===== config.mk =====
export PLATFORM = asap7
export DESIGN_NAME = regfile_wb_arbiter_flat
export DESIGN_NICKNAME = d
export VERILOG_FILES = /design/src/rtl/regfile_wb_arbiter_pkg.sv /design/src/rtl/regfile_wb_arbiter_if.sv /design/src/rtl/regfile_wb_arbiter_rr.sv /design/src/rtl/regfile_wb_arbiter.sv /design/src/flat_wrapper.sv
export SDC_FILE = /design/constraint.sdc
export NUM_CORES = 1
export LEC_CHECK = 0
export BUFFER_PORTS_ARGS = -buffer_cell BUFx2_ASAP7_75t_R
export CAP_MARGIN = 10
export CORE_UTILIZATION = 52
export CORNER = WC
export DETAILED_ROUTE_END_ITERATION = 8
export PLACE_DENSITY_LB_ADDON = 0.08
export SETUP_SLACK_MARGIN = 15.0
export SLEW_MARGIN = 20
export SYNTH_ARGS = -nofsm -noshare
export SYNTH_HDL_FRONTEND = slang
export SYNTH_SLANG_ARGS = --single-unit

===== constraint.sdc =====
# times in ps, capacitances in fF
create_clock -name clk -period 910 [get_ports clk]
set_input_delay 45.5 -clock clk [delete_from_list [all_inputs] [get_ports clk]]
set_output_delay 45.5 -clock clk [all_outputs]
set_load 1 [all_outputs]

===== src/rtl/regfile_wb_arbiter_pkg.sv =====
// Shared definitions for the register-file writeback arbiter: requester indices
// and the architectural register numbers it treats specially.
package regfile_pkg;

   localparam int NUM_WB_REQ = 3;

   typedef enum logic [1:0] {
      REQ_ALU = 2'd0,
      REQ_LD  = 2'd1,
      REQ_LNK = 2'd2
   } wb_req_e;

   localparam logic [4:0] LINK_REG = 5'd31;
   localparam logic [4:0] ZERO_REG = 5'd0;

endpackage


===== src/rtl/regfile_wb_arbiter_if.sv =====
// Writeback bus between the execute/memory paths and the regfile write-port arbiter.
// master = requester/consumer side, slave = the arbiter.
interface regfile_wb_arbiter_if #(
   parameter int n  = 32,
   parameter int r  = 5,
   parameter int cw = 16
);
   logic          hold;
   logic          alu_valid, alu_ready;
   logic [r-1:0]  alu_addr;
   logic [n-1:0]  alu_data;
   logic          ld_valid, ld_ready;
   logic [r-1:0]  ld_addr;
   logic [n-1:0]  ld_data;
   logic          lnk_valid, lnk_ready;
   logic [n-1:0]  lnk_pcplus4;
   logic          rf_we;
   logic [r-1:0]  rf_wa;
   logic [n-1:0]  rf_wd;
   logic [r-1:0]  chk_addr;
   logic          chk_pending;
   logic [cw-1:0] wr_count;

   modport master (
      output hold, alu_valid, alu_addr, alu_data, ld_valid, ld_addr, ld_data,
             lnk_valid, lnk_pcplus4, chk_addr,
      input  alu_ready, ld_ready, lnk_ready, rf_we, rf_wa, rf_wd, chk_pending, wr_count
   );

   modport slave (
      input  hold, alu_valid, alu_addr, alu_data, ld_valid, ld_addr, ld_data,
             lnk_valid, lnk_pcplus4, chk_addr,
      output alu_ready, ld_ready, lnk_ready, rf_we, rf_wa, rf_wd, chk_pending, wr_count
   );
endinterface


===== src/rtl/regfile_wb_arbiter_rr.sv =====
// Round-robin arbiter: searches last+1, last+2, ... last (mod N) and grants the
// first active request; the pointer moves only when the grant is accepted.
module rr_arbiter #(
   parameter int  N  = 3,
   localparam int IW = (N > 1) ? $clog2(N) : 1
) (
   input  logic          clk,
   input  logic          reset_n,
   input  logic [N-1:0]  req,
   input  logic          en,
   input  logic          accept,
   output logic [N-1:0]  gnt,
   output logic [IW-1:0] last
);

   logic [IW-1:0] win;

   always_comb begin
      int   k;
      logic found;
      gnt   = '0;
      win   = last;
      found = 1'b0;
      k     = 0;
      for (int i = 1; i <= N; i++) begin
         k = (int'(last) + i) % N;
         if (!found && req[k]) begin
            found  = 1'b1;
            win    = IW'(k);
            gnt[k] = en;
         end
      end
   end

   // Reset to the highest index so requester 0 wins the first search.
   always_ff @(posedge clk or negedge reset_n) begin
      if (!reset_n)    last <= IW'(N - 1);
      else if (accept) last <= win;
   end

endmodule


===== src/rtl/regfile_wb_arbiter.sv =====
// Shares the regfile write port among ALU, load and link writeback sources with a
// registered output stage, a pending-write lookup and a saturating write counter.
module regfile_wb_arbiter
   import regfile_pkg::*;
#(
   parameter int n  = 32,
   parameter int r  = 5,
   parameter int cw = 16
) (
   input logic                 clk,
   input logic                 reset_n,
   regfile_wb_arbiter_if.slave wb
);

   localparam int LW = $clog2(NUM_WB_REQ);

   logic [NUM_WB_REQ-1:0]        req, gnt, xfer;
   logic [NUM_WB_REQ-1:0][r-1:0] req_addr;
   logic [NUM_WB_REQ-1:0][n-1:0] req_data;
   logic                         accept;
   logic [r-1:0]                 sel_addr;
   logic [n-1:0]                 sel_data;
   logic [LW-1:0]                unused_rr_last;
   logic                         rf_we_q;
   logic [r-1:0]                 rf_wa_q;
   logic [n-1:0]                 rf_wd_q;
   logic [cw-1:0]                cnt_q;

   assign req      = {wb.lnk_valid,     wb.ld_valid, wb.alu_valid};
   assign req_addr = {r'(LINK_REG),     wb.ld_addr,  wb.alu_addr};
   assign req_data = {wb.lnk_pcplus4,   wb.ld_data,  wb.alu_data};

   // Grants are masked while reset is low so no requester sees a false acceptance.
   rr_arbiter #(.N(NUM_WB_REQ)) u_arb (
      .clk     (clk),
      .reset_n (reset_n),
      .req     (req),
      .en      (~wb.hold & reset_n),
      .accept  (accept),
      .gnt     (gnt),
      .last    (unused_rr_last)
   );

   assign xfer   = gnt & req;
   assign accept = |xfer;

   assign wb.alu_ready = gnt[REQ_ALU];
   assign wb.ld_ready  = gnt[REQ_LD];
   assign wb.lnk_ready = gnt[REQ_LNK];

   always_comb begin
      sel_addr = '0;
      sel_data = '0;
      for (int i = 0; i < NUM_WB_REQ; i++) begin
         if (xfer[i]) begin
            sel_addr = sel_addr | req_addr[i];
            sel_data = sel_data | req_data[i];
         end
      end
   end

   // Writes to r0 still complete the handshake but never reach the regfile.
   always_ff @(posedge clk or negedge reset_n) begin
      if (!reset_n) begin
         rf_we_q <= 1'b0;
         rf_wa_q <= '0;
         rf_wd_q <= '0;
      end else if (accept) begin
         rf_we_q <= (sel_addr != r'(ZERO_REG));
         rf_wa_q <= sel_addr;
         rf_wd_q <= sel_data;
      end else begin
         rf_we_q <= 1'b0;
      end
   end

   always_ff @(posedge clk or negedge reset_n) begin
      if (!reset_n)                   cnt_q <= '0;
      else if (rf_we_q && ~&cnt_q)    cnt_q <= cnt_q + 1'b1;
   end

   assign wb.rf_we       = rf_we_q;
   assign wb.rf_wa       = rf_wa_q;
   assign wb.rf_wd       = rf_wd_q;
   assign wb.wr_count    = cnt_q;
   assign wb.chk_pending = rf_we_q && (rf_wa_q == wb.chk_addr) && (wb.chk_addr != r'(ZERO_REG));

endmodule


===== src/flat_wrapper.sv =====
// flat-port wrapper written by rule: the top's interface ports become plain ports
module regfile_wb_arbiter_flat import regfile_pkg::*;
#(
   parameter int n  = 32,
   parameter int r  = 5,
   parameter int cw = 16
)
  (clk, reset_n, wb_hold, wb_alu_valid, wb_alu_addr, wb_alu_data, wb_ld_valid, wb_ld_addr, wb_ld_data, wb_lnk_valid, wb_lnk_pcplus4, wb_chk_addr, wb_alu_ready, wb_ld_ready, wb_lnk_ready, wb_rf_we, wb_rf_wa, wb_rf_wd, wb_chk_pending, wb_wr_count);
  regfile_wb_arbiter_if #(.n(n), .r(r), .cw(cw)) wb_i ();
  input logic clk;
  input logic reset_n;
  input wire logic [$bits(wb_i.hold)-1:0] wb_hold;
  input wire logic [$bits(wb_i.alu_valid)-1:0] wb_alu_valid;
  input wire logic [$bits(wb_i.alu_addr)-1:0] wb_alu_addr;
  input wire logic [$bits(wb_i.alu_data)-1:0] wb_alu_data;
  input wire logic [$bits(wb_i.ld_valid)-1:0] wb_ld_valid;
  input wire logic [$bits(wb_i.ld_addr)-1:0] wb_ld_addr;
  input wire logic [$bits(wb_i.ld_data)-1:0] wb_ld_data;
  input wire logic [$bits(wb_i.lnk_valid)-1:0] wb_lnk_valid;
  input wire logic [$bits(wb_i.lnk_pcplus4)-1:0] wb_lnk_pcplus4;
  input wire logic [$bits(wb_i.chk_addr)-1:0] wb_chk_addr;
  output wire logic [$bits(wb_i.alu_ready)-1:0] wb_alu_ready;
  output wire logic [$bits(wb_i.ld_ready)-1:0] wb_ld_ready;
  output wire logic [$bits(wb_i.lnk_ready)-1:0] wb_lnk_ready;
  output wire logic [$bits(wb_i.rf_we)-1:0] wb_rf_we;
  output wire logic [$bits(wb_i.rf_wa)-1:0] wb_rf_wa;
  output wire logic [$bits(wb_i.rf_wd)-1:0] wb_rf_wd;
  output wire logic [$bits(wb_i.chk_pending)-1:0] wb_chk_pending;
  output wire logic [$bits(wb_i.wr_count)-1:0] wb_wr_count;
  assign wb_i.hold = wb_hold;
  assign wb_i.alu_valid = wb_alu_valid;
  assign wb_i.alu_addr = wb_alu_addr;
  assign wb_i.alu_data = wb_alu_data;
  assign wb_i.ld_valid = wb_ld_valid;
  assign wb_i.ld_addr = wb_ld_addr;
  assign wb_i.ld_data = wb_ld_data;
  assign wb_i.lnk_valid = wb_lnk_valid;
  assign wb_i.lnk_pcplus4 = wb_lnk_pcplus4;
  assign wb_i.chk_addr = wb_chk_addr;
  assign wb_alu_ready = wb_i.alu_ready;
  assign wb_ld_ready = wb_i.ld_ready;
  assign wb_lnk_ready = wb_i.lnk_ready;
  assign wb_rf_we = wb_i.rf_we;
  assign wb_rf_wa = wb_i.rf_wa;
  assign wb_rf_wd = wb_i.rf_wd;
  assign wb_chk_pending = wb_i.chk_pending;
  assign wb_wr_count = wb_i.wr_count;
  regfile_wb_arbiter #(.n(n), .r(r), .cw(cw)) u_core (.clk(clk), .reset_n(reset_n), .wb(wb_i));
endmodule

== After elaboration in Yosys (flattened, before gate mapping) ==
Index checks and enable logic that the tools add are counted.

* Register bits: 56
* Input bits: 117
* Logic and storage cells: 75

* $add $sub $neg: 4
* Div/mod/pow operators: 3
* Magnitude comparators: 6
* Equal/unequal tests: 1
* Multiplexer cells: 32
* Bitwise gates (word level): 7
* Reduce and logical (&&, ||, !) cells: 17

{| class="wikitable"
|+ Operators by type and width
! cell !! count
|-
| 32-bit by 1-bit >= comparator with 1-bit output, second input constant || 3
|-
| 32-bit by 4-bit < comparator with 1-bit output, second input constant || 3
|-
| 32-bit by 3-bit modulo with 32-bit output, second input constant || 3
|-
| 32-bit two-way mux || 3
|-
| 32-bit OR || 2
|-
| 16-bit by 1-bit adder with 16-bit output, second input constant || 1
|-
| 16-bit AND reduction || 1
|-
| 5-bit two-way mux || 3
|-
| 1-bit two-way mux || 12
|-
| 5-bit nonzero test || 2
|-
| 3-bit two-way mux || 3
|-
| 1-bit logical AND || 8
|-
| 2-bit by 2-bit adder with 3-bit output, second input constant || 2
|-
| 3-bit bitwise AND || 2
|-
| 1-bit binary-select mux with 2-bit select || 3
|-
| 3-bit bitwise mux || 2
|-
| 1-bit demux with 2-bit select || 3
|-
| 2-bit two-way mux || 3
|-
| 5-bit == test || 1
|-
| 5-bit OR || 1
|-
| 2-bit by 1-bit adder with 3-bit output, second input constant || 1
|-
| 1-bit zero test || 3
|-
| 3-bit nonzero test || 1
|-
| 3-bit OR reduction || 1
|-
| 3 further kinds || 3
|}

== Longest topological paths before layout ==
Gate-level depths: netlist (run 1).

* Depth in word-level cells: 19
* Depth in mapped cells: 7
* Mapped depth without buffers: 5

== Modules after synthesis ==
From an unflattened synthesis (run 1), not the netlist that was laid out.

* Cells, all modules: 376
* Area total of the unflattened synthesis: 50.053 sq um

{| class="wikitable"
|+ Modules (own cells, without submodules)
! module !! instances !! cells an instance !! area an instance (sq um) !! seq. area each (sq um)
|-
| regfile_wb_arbiter || 1 || 347 || 46.364 || 20.470
|-
| rr_arbiter || 1 || 29 || 3.689 || 0.758
|}

== Least setup slack after synthesis (run 1) ==
Ideal clock, no wire load.

* Path kind: reg-to-reg
* Start point: reg u_core.u_arb.last[0]
* End point: reg u_core.rf_wa_q[3], in the netlist u_core.wb.rf_wa[3]
* Data arrival time: 387.7 ps
* Data required time: 871.0 ps
* Setup slack: 483.3 ps
* Cell stages (with the launch flop): 8
* Path buffers: 2
* Clock period less this slack: 426.7 ps
* Path through: DFFASRHQNx1 > NAND2x1 > AO21x1 > AND5x2 > NOR3x1 > BUFx6f > BUFx4f > AOI22x1

* Word-level cells in the longest chain between the ends: 17
* Elaborated cells between the ends (all ways): 48
* Those cells by class: add/sub: 3; div: 3; order compare: 6; mux: 25; bitwise: 3; reduce/logical: 8

{| class="wikitable"
|+ RTL lines
! item !! RTL line !! text
|-
| from (decl) || regfile_wb_arbiter_rr.sv:13 || <nowiki>output logic [IW-1:0] last</nowiki>
|-
| from (signal assigned) || regfile_wb_arbiter_rr.sv:37 || <nowiki>if (!reset_n) last <= IW'(N - 1);</nowiki>
|-
| from (signal assigned) || regfile_wb_arbiter_rr.sv:38 || <nowiki>else if (accept) last <= win;</nowiki>
|-
| 2-bit by 1-bit adder with 3-bit output || regfile_wb_arbiter_rr.sv:26 || <nowiki>k = (int'(last) + i) % N;</nowiki>
|-
| 32-bit by 3-bit modulo with 32-bit output || regfile_wb_arbiter_rr.sv:26 ||
|-
| 32-bit by 1-bit >= comparator with 1-bit output (implied by the code) (tied with other cells) || regfile_wb_arbiter_rr.sv:30 || <nowiki>gnt[k] = en;</nowiki>
|-
| 1-bit logical AND (implied by the code) or 1-bit two-way mux (tied branches) || regfile_wb_arbiter_rr.sv:30, regfile_wb_arbiter_rr.sv:27 ||
|-
| 1-bit two-way mux (on tied branches) || regfile_wb_arbiter_rr.sv:30, regfile_wb_arbiter_rr.sv:27 ||
|-
| 1-bit demux with 2-bit select or 1-bit two-way mux (tied branches) || regfile_wb_arbiter_rr.sv:30, regfile_wb_arbiter_rr.sv:27 ||
|-
| 3-bit bitwise AND (no line) or 1-bit zero test (tied branches) || - ||
|-
| 3-bit two-way mux or 1-bit logical AND (tied branches) || regfile_wb_arbiter_rr.sv:27 || <nowiki>if (!found && req[k]) begin</nowiki>
|-
| 3-bit bitwise mux or 1-bit two-way mux (tied branches) || regfile_wb_arbiter_rr.sv:30, regfile_wb_arbiter_rr.sv:27 ||
|-
| 3-bit two-way mux or 1-bit zero test (tied branches) || regfile_wb_arbiter_rr.sv:27 ||
|-
| 3-bit bitwise mux or 1-bit logical AND (tied branches) || regfile_wb_arbiter_rr.sv:30, regfile_wb_arbiter_rr.sv:27 ||
|-
| 3-bit two-way mux (*) || regfile_wb_arbiter_rr.sv:27 ||
|-
| 3-bit bitwise AND (*) || regfile_wb_arbiter.sv:44 || <nowiki>assign xfer = gnt & req;</nowiki>
|-
| 5-bit two-way mux || regfile_wb_arbiter.sv:55 || <nowiki>if (xfer[i]) begin</nowiki>
|-
| 5-bit OR || regfile_wb_arbiter.sv:56 || <nowiki>sel_addr = sel_addr | req_addr[i];</nowiki>
|-
| 5-bit two-way mux (2 in series) || regfile_wb_arbiter.sv:55 ||
|-
| to (signal assigned) || regfile_wb_arbiter.sv:70 || <nowiki>rf_wa_q <= sel_addr;</nowiki>
|-
| to (decl) || regfile_wb_arbiter.sv:25 || <nowiki>logic [r-1:0] rf_wa_q;</nowiki>
|}

Every way passes the cells marked *; elsewhere a longest branch is shown, timed or not. The select of a mux whose other input is x is not followed.
A chain may end at the register's enable or synchronous reset.

== Worst setup path after layout (run 1) ==
* Start point: reg u_core.u_arb.last[0]
* End point: out wb_lnk_ready

* Word-level cells in the longest chain between the ends: 12
* Elaborated cells between the ends (all ways): 42
* Those cells by class: add/sub: 3; div: 3; order compare: 6; mux: 22; bitwise: 1; reduce/logical: 7

{| class="wikitable"
|+ RTL lines
! item !! RTL line !! text
|-
| 2-bit by 1-bit adder with 3-bit output || regfile_wb_arbiter_rr.sv:26 ||
|-
| 32-bit by 3-bit modulo with 32-bit output || regfile_wb_arbiter_rr.sv:26 ||
|-
| 32-bit by 1-bit >= comparator with 1-bit output (implied by the code) (tied with other cells) || regfile_wb_arbiter_rr.sv:30 ||
|-
| 1-bit logical AND (implied by the code) or 1-bit two-way mux (tied branches) || regfile_wb_arbiter_rr.sv:30, regfile_wb_arbiter_rr.sv:27 ||
|-
| 1-bit two-way mux (on tied branches) || regfile_wb_arbiter_rr.sv:30, regfile_wb_arbiter_rr.sv:27 ||
|-
| 1-bit demux with 2-bit select or 1-bit two-way mux (tied branches) || regfile_wb_arbiter_rr.sv:30, regfile_wb_arbiter_rr.sv:27 ||
|-
| 3-bit bitwise AND (no line) or 1-bit zero test (tied branches) || - ||
|-
| 3-bit two-way mux or 1-bit logical AND (tied branches) || regfile_wb_arbiter_rr.sv:27 ||
|-
| 3-bit bitwise mux or 1-bit two-way mux (tied branches) || regfile_wb_arbiter_rr.sv:30, regfile_wb_arbiter_rr.sv:27 ||
|-
| 3-bit two-way mux or 1-bit zero test (tied branches) || regfile_wb_arbiter_rr.sv:27 ||
|-
| 3-bit bitwise mux or 1-bit logical AND (tied branches) || regfile_wb_arbiter_rr.sv:30, regfile_wb_arbiter_rr.sv:27 ||
|-
| 3-bit two-way mux (*) || regfile_wb_arbiter_rr.sv:27 ||
|-
| to (decl) || flat_wrapper.sv:24 || <nowiki>output wire logic [$bits(wb_i.lnk_ready)-1:0] wb_lnk_ready;</nowiki>
|}

Marked as above.

==> flow_metrics.tcl, run 1 <==
set metrics [dict create \
    outcome "complete, no violations" \
    critPathArrivalTime_ps 548 \
    cp_max_fo 32 \
    wl_m4_um 175 \
    drtIter0Drc 199 \
    avgSynthCellArea_um2 0.147 \
    yosysWarnings 1 \
    hold_class "in -> reg" \
    grt_pass1_vias 4161 \
    area_growth_pct 37.8 \
    worst_clock_skew_ps 10.6 \
    slowest_delay_ps 133 \
    clk_path_buf_depth 2 \
    track_usage_pct 10.7 \
    crit_buf_inv 4 \
    post_cts_resized 0 \
    vias 4194 \
    cp_slowest_cell "DFFASRHQNx1" \
    drc 0 \
    slew_headroom_pct 41.0 \
    hold_viol 0 \
    highest-signal-layer "M5" \
    yosys-top-cells-area "DFFASRHQNx1 (44%), AO222x2 (12%), OR4x1 (8.3%)" \
    m3WireLength_um 569 \
    crit_top_cell "BUFx12f" \
    grt_pass1_wl_mm 1.89 \
    ir_drop_v 0.00118 \
    globalplace.congestion 0.562 \
    cts_htree_levels 2 \
    worst_setup_path_start_kind "flip-flop" \
    rows 35 \
    period_needed_ps 593 \
    wl_per_cell_um 1.91 \
    wl_m2_um 354 \
    final_core_util_pct 73.1 \
    n_antenna_cell 0 \
    dpl.hpwl_um 894 \
    port_buffers 174 \
    ys_ff_latch 56 \
    die-area_um2 134 \
    p_total_uw 262 \
    routed_wl_mm 1.20 \
    finalCritPeriodShare_pct 65.2 \
    clk_pin_slew_ps 76 \
    path_delay_family "buffers and inverters" \
    power.leakage_nw 695 \
    syn_area_um2 47.9 \
    ys.flop_type "DFFASRHQNx1" \
    drive_gt1_share_pct 51.8 \
    synth_area_leader_cell "DFFASRHQNx1" \
    synth-async-reset-ratio_pct 100 \
    end_kind "output port" \
    ant_nets 0 \
    slew_violations 0 \
    grt_overflow 0 \
    worst_pin_slew_ps 189 \
    die_w_um 11.6 \
    rsz0062_at_grt "no" \
    ys_top_cells_by_count "INVx1 (64), DFFASRHQNx1 (56), OR4x1 (39)" \
    core_um2 90.3 \
    seq_area_frac_synth_pct 44.3 \
    grt_start_max_net_pins 74 \
    place_inst 603 \
    num-fill-cells 523 \
    powerDensity_nw_per_um2 3970 \
    root_buffer "BUFx2" \
    cts_tree "built" \
    final_cells 626 \
    first_pass_iters 4 \
    yosys.area.top_type_share_pct 44.3 \
    hold_slack_ps 7.18 \
    ys_types 29 \
    viasPerCell 6.70 \
    start_util_pct 53.0 \
    fin_setup_tns_ps 0 \
    max_freq_ghz 1.69 \
    die_h_um 11.6 \
    clk_latency_ps 88 \
    numCtsBuffers 5 \
    cts_sinks 56 \
    setup_violations 0 \
    final_nets 672 \
    path_cells "NAND2x1, AO21x1, AND5x2, BUFx3, BUFx12f, BUFx12f, BUFx2" \
    worstSetupPathType "reg -> out" \
    synthCells 325 \
    max_cap_viol_count 0 \
    critPathRequiredTime_ps 865 \
    ios 175 \
    synth.most_common_cell "INVx1" \
]
## what timing repair did
action	in CTS	in global routing
hold buffers	9	0
setup buffers	0	0
setup endpoints to repair	0	0
endpoints found under the hold margin	29	0
## cells by family (layout without fill, tap and decap cells)
group | count (synthesis) | count (layout) | share of synthesized area (%)
AO/OA/AOI/OAI | 90 | 90 | 25.0
XOR/XNOR | 12 | 12 | 4.02
buffers and inverters | 90 | 266 | 10.3
flip-flops | 56 | 56 | 44.3
other | 1 | 56 | 0.0914
AND/OR/NAND/NOR | 76 | 76 | 16.2
## layer usage
layer / global-route usage (%) / vias to the layer above
M7: 0 / -
M6: 0 / 0
M5: 4.96 / 0
M4: 5.94 / 105
M3: 20.9 / 324
M2: 21.2 / 2168
M1: - / 1597
## per-stage QoR
step,setup slack [ps],area (um^2)
global placement,382,63.3
detailed placement,373,63.3
global route,296,66.0
finish,317,66.0
floorplan,483,50.3
CTS,298,64.5
## tightest hold or removal path, stage by stage
cell and delay [ps]:
BUFx2 24, AO221x1 36, AO21x1 28
## cell usage in the layout (no fill, tap or decap)
master / netlist / routed
AND2x2: 4 / 4
AND3x1: 4 / 4
AND4x1: 2 / 2
AND5x2: 1 / 1
AO21x1: 8 / 8
AO221x1: 5 / 5
AO222x2: 32 / 32
AOI21x1: 5 / 5
AOI221x1: 1 / 1
AOI22x1: 2 / 2
BUFx12f: 0 / 5
BUFx2: 17 / 189
BUFx3: 6 / 4
BUFx6f: 1 / 1
DFFASRHQNx1: 56 / 56
INVx1: 64 / 64
INVx3: 0 / 3
NAND2x1: 4 / 4
NAND3x1: 1 / 1
NOR2x1: 4 / 4
NOR3x1: 2 / 2
OA21x2: 32 / 32
OA22x2: 1 / 1
OAI21x1: 4 / 4
OR2x2: 4 / 4
OR3x1: 8 / 8
OR4x1: 39 / 39
OR5x1: 3 / 3
TIEHIx1: 1 / 56
XNOR2x2: 12 / 12
## cell type report
| type | instances | area (um^2) | area share, % |
|---|---|---|---|
| Clock inverter | 3 | 0.219 | 0.331 |
| Tap cell | 70 | 2.04 | 3.09 |
| Sequential cell | 56 | 21.2 | 32.2 |
| Clock buffer | 5 | 0.365 | 0.552 |
| Tie cell | 56 | 2.45 | 3.71 |
| Timing Repair Buffer | 194 | 15.2 | 23.1 |
| Inverter | 64 | 2.80 | 4.24 |
| Multi-Input combinational cell | 178 | 21.7 | 32.8 |
## registers in the layout, summed over array words and instances, names as in the netlist
signal and cells:
u_core.wb.wr_count 16, u_core.u_arb.last 2, u_core.wb.rf_wd 32, u_core.wb.rf_we 1, u_core.wb.rf_wa 5
## power breakdown
part           total, mW  leakage [nW]  internal, mW  switching (mW)
clock network     0.0236          7.90       0.00573          0.0178
logic              0.135           555        0.0785          0.0563
registers          0.103           131        0.0899          0.0133
total              0.262           695         0.174          0.0875
## worst paths after layout
check / start / depth (start not counted) / slack, ps / to
setup / recovery: u_core.u_arb.last[0]$_DFFE_PN0P_ / 7 / 317 / wb_lnk_ready
hold / removal: wb_alu_addr[4] / 3 / 7 / u_core.wb.rf_wa[4]$_DFFE_PN0P_
setup reg to reg: u_core.u_arb.last[0]$_DFFE_PN0P_ / 7 / 376 / u_core.wb.rf_wa[3]$_DFFE_PN0P_
hold reg to reg: u_core.wb.wr_count[15]$_DFFE_PN0P_ / 1 / 84 / u_core.wb.wr_count[15]$_DFFE_PN0P_
max in group asynchronous: reset_n / 5 / 767 / u_core.wb.wr_count[10]$_DFFE_PN0P_
min in group asynchronous: reset_n / 5 / 31 / u_core.u_arb.last[1]$_DFFE_PN1P_
No activity file was read; power rests on OpenSTA's default activity.
==> run 2, diff against run 1 <==
ABC_AREA = 1   (was not set)
clock period = 580 ps   (was 910 ps; I/O delays follow)
==> run 2 against run 1 <==
Against the previous run: cell count is 46% higher; cell area is 41% higher; setup slack worse by 290 ps; critical path depth is 8 higher; combinational power grew to 3.1 times the previous value; critical endpoint is now u_core.wb.rf_wd[7]$_DFFE_PN0P_; worst hold slack worse by 6.6 ps; non-clock buffer count is 203 higher; wire length is 46% higher; utilization is 9.8 points higher; largest cell class unchanged; clock power is 100% higher; synthesized cell count is 20% higher.
==> flow_metrics.tcl, run 2 <==
set metrics [dict create \
    cts_tree "built" \
    hold_class "in -> reg" \
    yosys-top-cells-area "DFFASRHQNx1 (35%), NAND3x2 (9.7%), NAND2x1 (8.8%)" \
    first_pass_iters 4 \
    slew_violations 0 \
    ys_top_cells_by_count "INVx1 (64), NAND2x1 (60), DFFASRHQNx1 (56)" \
    core_um2 113 \
    ys_types 37 \
    p_seq_share_pct 25.4 \
    outcome "complete, no violations" \
    end_kind "flip-flop" \
    cp_max_fo 13 \
    layout_commonest_cell "BUFx2" \
    crit_buf_inv 7 \
    num-fill-cells 449 \
    routed_wl_mm 1.74 \
    worst_pin_slew_ps 225 \
    rsz0062_at_grt "yes" \
    die_h_um 12.7 \
    synth_area_leader_cell "DFFASRHQNx1" \
    r2r_cells 15 \
    hold_path_depth 4 \
    period_needed_ps 553 \
    cts_htree_levels 2 \
    regArea_um2 21.2 \
    numCtsBuffers 5 \
    seq_area_frac_synth_pct 35.4 \
    track_usage_pct 11.6 \
    p_int_uw 341 \
    cp_slowest_cell "DFFASRHQNx1" \
    worst_clock_skew_ps 8.41 \
    wl_per_cell_um 1.91 \
    placedInstanceArea_um2 76.9 \
    slowest_delay_ps 103 \
    clk_pin_slew_ps 52 \
    rows 39 \
    globalplace.congestion 0.547 \
    die-area_um2 162 \
    grt_start_max_net_pins 48 \
    grt_overflow 0 \
    place_inst 700 \
    vias 5521 \
    clk_path_buf_depth 2 \
    yosysWarnings 1 \
    ios 175 \
    layout_common_cells "BUFx2 (382), INVx1 (64), NAND2x1 (60), DFFASRHQNx1 (56), TIEHIx1 (56)" \
    yosys.area.top_type_share_pct 35.4 \
    fin_setup_tns_ps 0 \
    worstSetupPathType "reg -> reg" \
    finalCritPeriodShare_pct 95.3 \
    area_growth_pct 55.7 \
    start_util_pct 53.2 \
    hold_viol 0 \
    port_buffers 174 \
    viasPerCell 6.05 \
    power.leakage_nw 984 \
    synth-async-reset-ratio_pct 100 \
    drtIter0Drc 55 \
    largest_reg_flops 32 \
    final_cells 912 \
    pwr-share-comb_pct 66.8 \
    worst_setup_path_start_kind "flip-flop" \
    root_buffer "BUFx4" \
    powerDensity_nw_per_um2 6640 \
    max_freq_ghz 1.81 \
    slew_headroom_pct 29.6 \
    grt_pass1_vias 5341 \
    clk_latency_ps 89 \
    setup_violations 0 \
    p_total_uw 620 \
    multi_input_area_um2 32.9 \
    n_antenna_cell 0 \
    p_switching_uw 277 \
    final_nets 950 \
    max_cap_viol_count 0 \
    synthCells 390 \
    cts_sinks 56 \
    path_cells "BUFx6f, INVx8, NAND2x2, AOI21x1, NOR2x2, INVx2, NAND2x1, OAI21x1, NOR2x2, INVx5, BUFx12f, AOI22x1, BUFx2, NAND3x1, BUFx2" \
    dpl.hpwl_mm 1.07 \
    avgSynthCellArea_um2 0.154 \
    preCtsSetupSlack_ps 18.6 \
    ys.flop_type "DFFASRHQNx1" \
    path_delay_family "buffers and inverters" \
    ir_drop_v 0.00417 \
    ys_ff_latch 56 \
    critPathRequiredTime_ps 648 \
    stdcell_area_um2 93.3 \
    die_w_um 12.7 \
    swShare_pct 44.7 \
    critPathArrivalTime_ps 621 \
    drc 0 \
    ant_nets 0 \
    grt_pass1_wl_mm 2.45 \
    setup_slack_ps 27.4 \
    worst-path-stages 15 \
    syn_area_um2 59.9 \
    synth.most_common_cell "INVx1" \
    pwr-share-clk_pct 7.8 \
    drive_gt1_share_pct 58.4 \
]
run 2: metal layers:
metal  vias up  wire length, um  GRT usage, %
M7           -                0             0
M6           0                0             0
M5           2              122          5.04
M4         128              204          5.05
M3         425              924          25.1
M2        2898              488          21.2
M1        2068                -             -
run 2: path summary, 6_finish.rpt:
check / slack (ps) / from / end
max: 27 / u_core.u_arb.last[1]$_DFFE_PN1P_ / u_core.wb.rf_wd[7]$_DFFE_PN0P_
min: 0.6 / wb_lnk_pcplus4[30] / u_core.wb.rf_wd[30]$_DFFE_PN0P_
max reg2reg: 27 / u_core.u_arb.last[1]$_DFFE_PN1P_ / u_core.wb.rf_wd[7]$_DFFE_PN0P_
min reg2reg: 83 / u_core.wb.wr_count[4]$_DFFE_PN0P_ / u_core.wb.wr_count[4]$_DFFE_PN0P_
max in group asynchronous: 466 / reset_n / u_core.wb.rf_wd[21]$_DFFE_PN0P_
min in group asynchronous: 14 / reset_n / u_core.wb.rf_wd[28]$_DFFE_PN0P_
run 2: stage by stage:
step                      hold slack [ps]  utilization (%)
after floorplan                     -13.8                -
after global placement               31.0             68.3
after detailed placement             30.5             68.3
after CTS                           -26.7             78.9
after global routing                0.330             82.9
final                               0.605             82.9
run 2: kinds of logic after synthesis:
family          share of synthesized area, %
compound gates                          15.6
simple gates                            36.8
xor+xnor                                2.41
flops                                   35.4
other cells                           0.0730
buf+inv                                 9.64
run 2: power groups by stage:
stage / Clock, mW / Combinational, mW / Sequential (mW)
final: 0.0483 / 0.414 / 0.158
after global routing: 0.0503 / 0.433 / 0.160
after CTS: 0.0477 / 0.394 / 0.156
after detailed placement: 0 / 0.362 / 0.159
after global placement: 0 / 0.356 / 0.158
after floorplan: 0 / 0.295 / 0.157
run 2: worst reg2reg max path, stage by stage, from the launching register on:
cell         delay (ps)
DFFASRHQNx1         103
BUFx6f               43
INVx8                19
NAND2x2              19
AOI21x1              32
NOR2x2               35
INVx2                23
NAND2x1              18
OAI21x1              20
NOR2x2               34
INVx5                36
BUFx12f              44
AOI22x1              19
BUFx2                36
NAND3x1              23
BUFx2                30
run 2: cell type report:
cell class | instances | area share [%]
clock buffer | 5 | 0.547
clock inverter | 3 | 0.563
inverter | 71 | 3.69
multi-input combinational | 246 | 35.2
sequential | 56 | 22.8
tap | 78 | 2.44
tie | 56 | 2.63
timing repair buffer | 397 | 32.2
run 2: repair_timing:
action,CTS,global route
setup buffers,1,7
setup endpoints to repair,18,13
pin swaps,3,3
gates cloned,0,1
hold endpoints to repair,47,33
hold buffers,144,51
resized for setup,7,4
==> run 3, diff against run 2 <==
ABC_AREA = not set   (was 1)
CORE_UTILIZATION = 49   (was 52)
REMOVE_ABC_BUFFERS = 1   (was not set)
SLEW_MARGIN = 25   (was 20)
==> run 3 against run 2 <==
Against the previous run: first-iteration DRC count up 110%; worst hold slack gained 12 ps; clock power is 13% lower; sequential power up 3%; die area is 13% lower; critical path type is now reg -> out; critical endpoint is now wb_alu_ready; largest power group unchanged.
==> flow_metrics.tcl, run 3 (same netlist as run 1, synthesis figures left out) <==
set metrics [dict create \
    viasPerCell 6.44 \
    clk_latency_ps 89 \
    dpl.hpwl_um 841 \
    pwr-share-clk_pct 9.8 \
    ios 175 \
    grt_start_max_net_pins 74 \
    slew_headroom_pct 35.3 \
    grt_overflow 0 \
    clk_path_buf_depth 2 \
    area_growth_pct 48.9 \
    reg2reg_from "u_core.u_arb.last[1]$_DFFE_PN1P_" \
    path_cells "INVx1, OR3x1, AOI21x1, BUFx5, BUFx2" \
    worst_setup_path_start_kind "flip-flop" \
    power.leakage_nw 757 \
    r2r_end "u_core.wb.rf_wd[14]$_DFFE_PN0P_" \
    max_freq_ghz 1.89 \
    ir_drop_v 0.00246 \
    rows 36 \
    critPathArrivalTime_ps 501 \
    cts_setup_buffers 0 \
    hold_slack_ps 12.5 \
    routed_wl_mm 1.24 \
    worst_pin_slew_ps 207 \
    max_cap_viol_count 0 \
    drive_gt1_share_pct 57.9 \
    track_usage_pct 10.3 \
    cts_htree_levels 2 \
    layout_commonest_cell "BUFx2" \
    die_w_um 11.9 \
    swShare_pct 32.8 \
    slew_violations 0 \
    first_pass_iters 2 \
    start_util_pct 50.1 \
    powerDensity_nw_per_um2 6000 \
    outcome "complete, no violations" \
    end_kind "output port" \
    globalplace.congestion 0.567 \
    hold_class "in -> reg" \
    worst_clock_skew_ps 10.7 \
    setup_violations 0 \
    hold_viol 0 \
    final_nets 753 \
    port_buffers 174 \
    rsz0062_at_grt "no" \
    hold_start "wb_alu_addr[3]" \
    slowest_delay_ps 126 \
    layout_common_cells "BUFx2 (274), INVx1 (64), DFFASRHQNx1 (56), TIEHIx1 (56), OR4x1 (39)" \
    die-area_um2 141 \
    pwr-share-comb_pct 52.2 \
    vias 4566 \
    die_h_um 11.9 \
    p_switching_uw 140 \
    hold_path_depth 5 \
    worstSetupPathType "reg -> out" \
    critPathRequiredTime_ps 551 \
    cts_sinks 56 \
    p_int_uw 286 \
    grt_pass1_wl_mm 1.90 \
    drc 0 \
    cts_tree "built" \
    crit_buf_inv 3 \
    wl_per_cell_um 1.74 \
    path_delay_family "buffers and inverters" \
    core_um2 95.5 \
    r2r_cells 7 \
    n_antenna_cell 0 \
    ant_nets 0 \
    drtIter0Drc 117 \
    fin_setup_tns_ps 0 \
    grt_pass1_vias 4409 \
    largest_reg_flops 32 \
    holdPathEnd "u_core.wb.rf_wa[3]$_DFFE_PN0P_" \
    root_buffer "BUFx2" \
    finalCritPeriodShare_pct 91.3 \
    p_seq_share_pct 38.0 \
    clk_pin_slew_ps 77 \
    cp_max_fo 72 \
    cp_slowest_cell "DFFASRHQNx1" \
    numCtsBuffers 5 \
    period_needed_ps 530 \
    r2r_setup_slack_ps 56 \
]
## run 3: cell count changes in the layout (fill, tap and decap cells not counted), sizes merged, moves of 9 or more
cell and delta:
BUF -120, NAND2 -82, NAND3 -40, OR4 +38, AO222 +32, AOI22 -31
OA21 +24, NOR2 -12, XNOR2 +12, OAI21 -10, XOR2 -9
## run 3: power groups by stage
stage	combinational, mW	sequential [mW]	clock [mW]
after CTS	0.218	0.162	0.0421
after detailed placement	0.209	0.165	0
after global placement	0.207	0.164	0
after global routing	0.235	0.165	0.0442
final	0.223	0.162	0.0419
after floorplan	0.143	0.162	0
## run 3: what timing repair did
| action | in CTS | in global routing |
|---|---|---|
| hold buffers | 57 | 38 |
| setup endpoints to repair | 0 | 2 |
| resized for setup | 0 | 2 |
| endpoints found under the hold margin | 51 | 19 |
## run 3: metal layers
metal,GRT usage (%),wire length [um],vias to the layer above
M7,0,0,-
M6,0,0,0
M5,4.91,102,4
M4,5.96,164,115
M3,20.0,589,346
M2,20.1,377,2342
M1,-,-,1759
## run 3: final cells by class
cell class	count	area, um^2
clock buffers	7	0.642
clock inverters	1	0.0729
fillers	485	24.2
inverters	64	2.80
multi-input cells	178	21.7
flip-flops and latches	56	21.2
well taps	72	2.10
tie cells	56	2.45
repair buffers	275	20.4
## run 3: tightest hold or removal path, cell delays in order
cell and delay, ps:
BUFx2 26, AOI22x1 15, BUFx2 27, AOI22x1 12, BUFx2 27
## run 3: per-stage QoR
step / worst slack [ps] / std cells / utilization [%] / instance area (um^2) / power [mW]
after floorplan: -271 / 354 / - / 48.1 / 0.305
after global placement: 101 / 606 / 66.6 / 63.6 / 0.372
after detailed placement: 95.9 / 606 / 66.6 / 63.6 / 0.374
after CTS: 34.8 / 671 / 71.7 / 68.5 / 0.422
after global routing: 27.2 / 709 / 74.6 / 71.3 / 0.444
final: 50.4 / 709 / 74.6 / 71.3 / 0.428
## run 3: worst max-delay path by stage
stage                                     start                         endpoint  slack, ps  depth (start not counted)
3_3_place_gp   u_core.u_arb.last[0]$_DFFE_PN0P_  u_core.wb.rf_wd[25]$_DFFE_PN0P_        101                          6
2_1_floorplan  u_core.u_arb.last[0]$_DFFE_PN0P_   u_core.wb.rf_wa[3]$_DFFE_PN0P_       -271                          5
3_5_place_dp   u_core.u_arb.last[0]$_DFFE_PN0P_  u_core.wb.rf_wd[31]$_DFFE_PN0P_         96                          6
4_1_cts        u_core.u_arb.last[0]$_DFFE_PN0P_                     wb_lnk_ready         35                          5
6_report       u_core.u_arb.last[1]$_DFFE_PN1P_                     wb_alu_ready         50                          5
5_1_grt        u_core.u_arb.last[0]$_DFFE_PN0P_                     wb_lnk_ready         27                          5
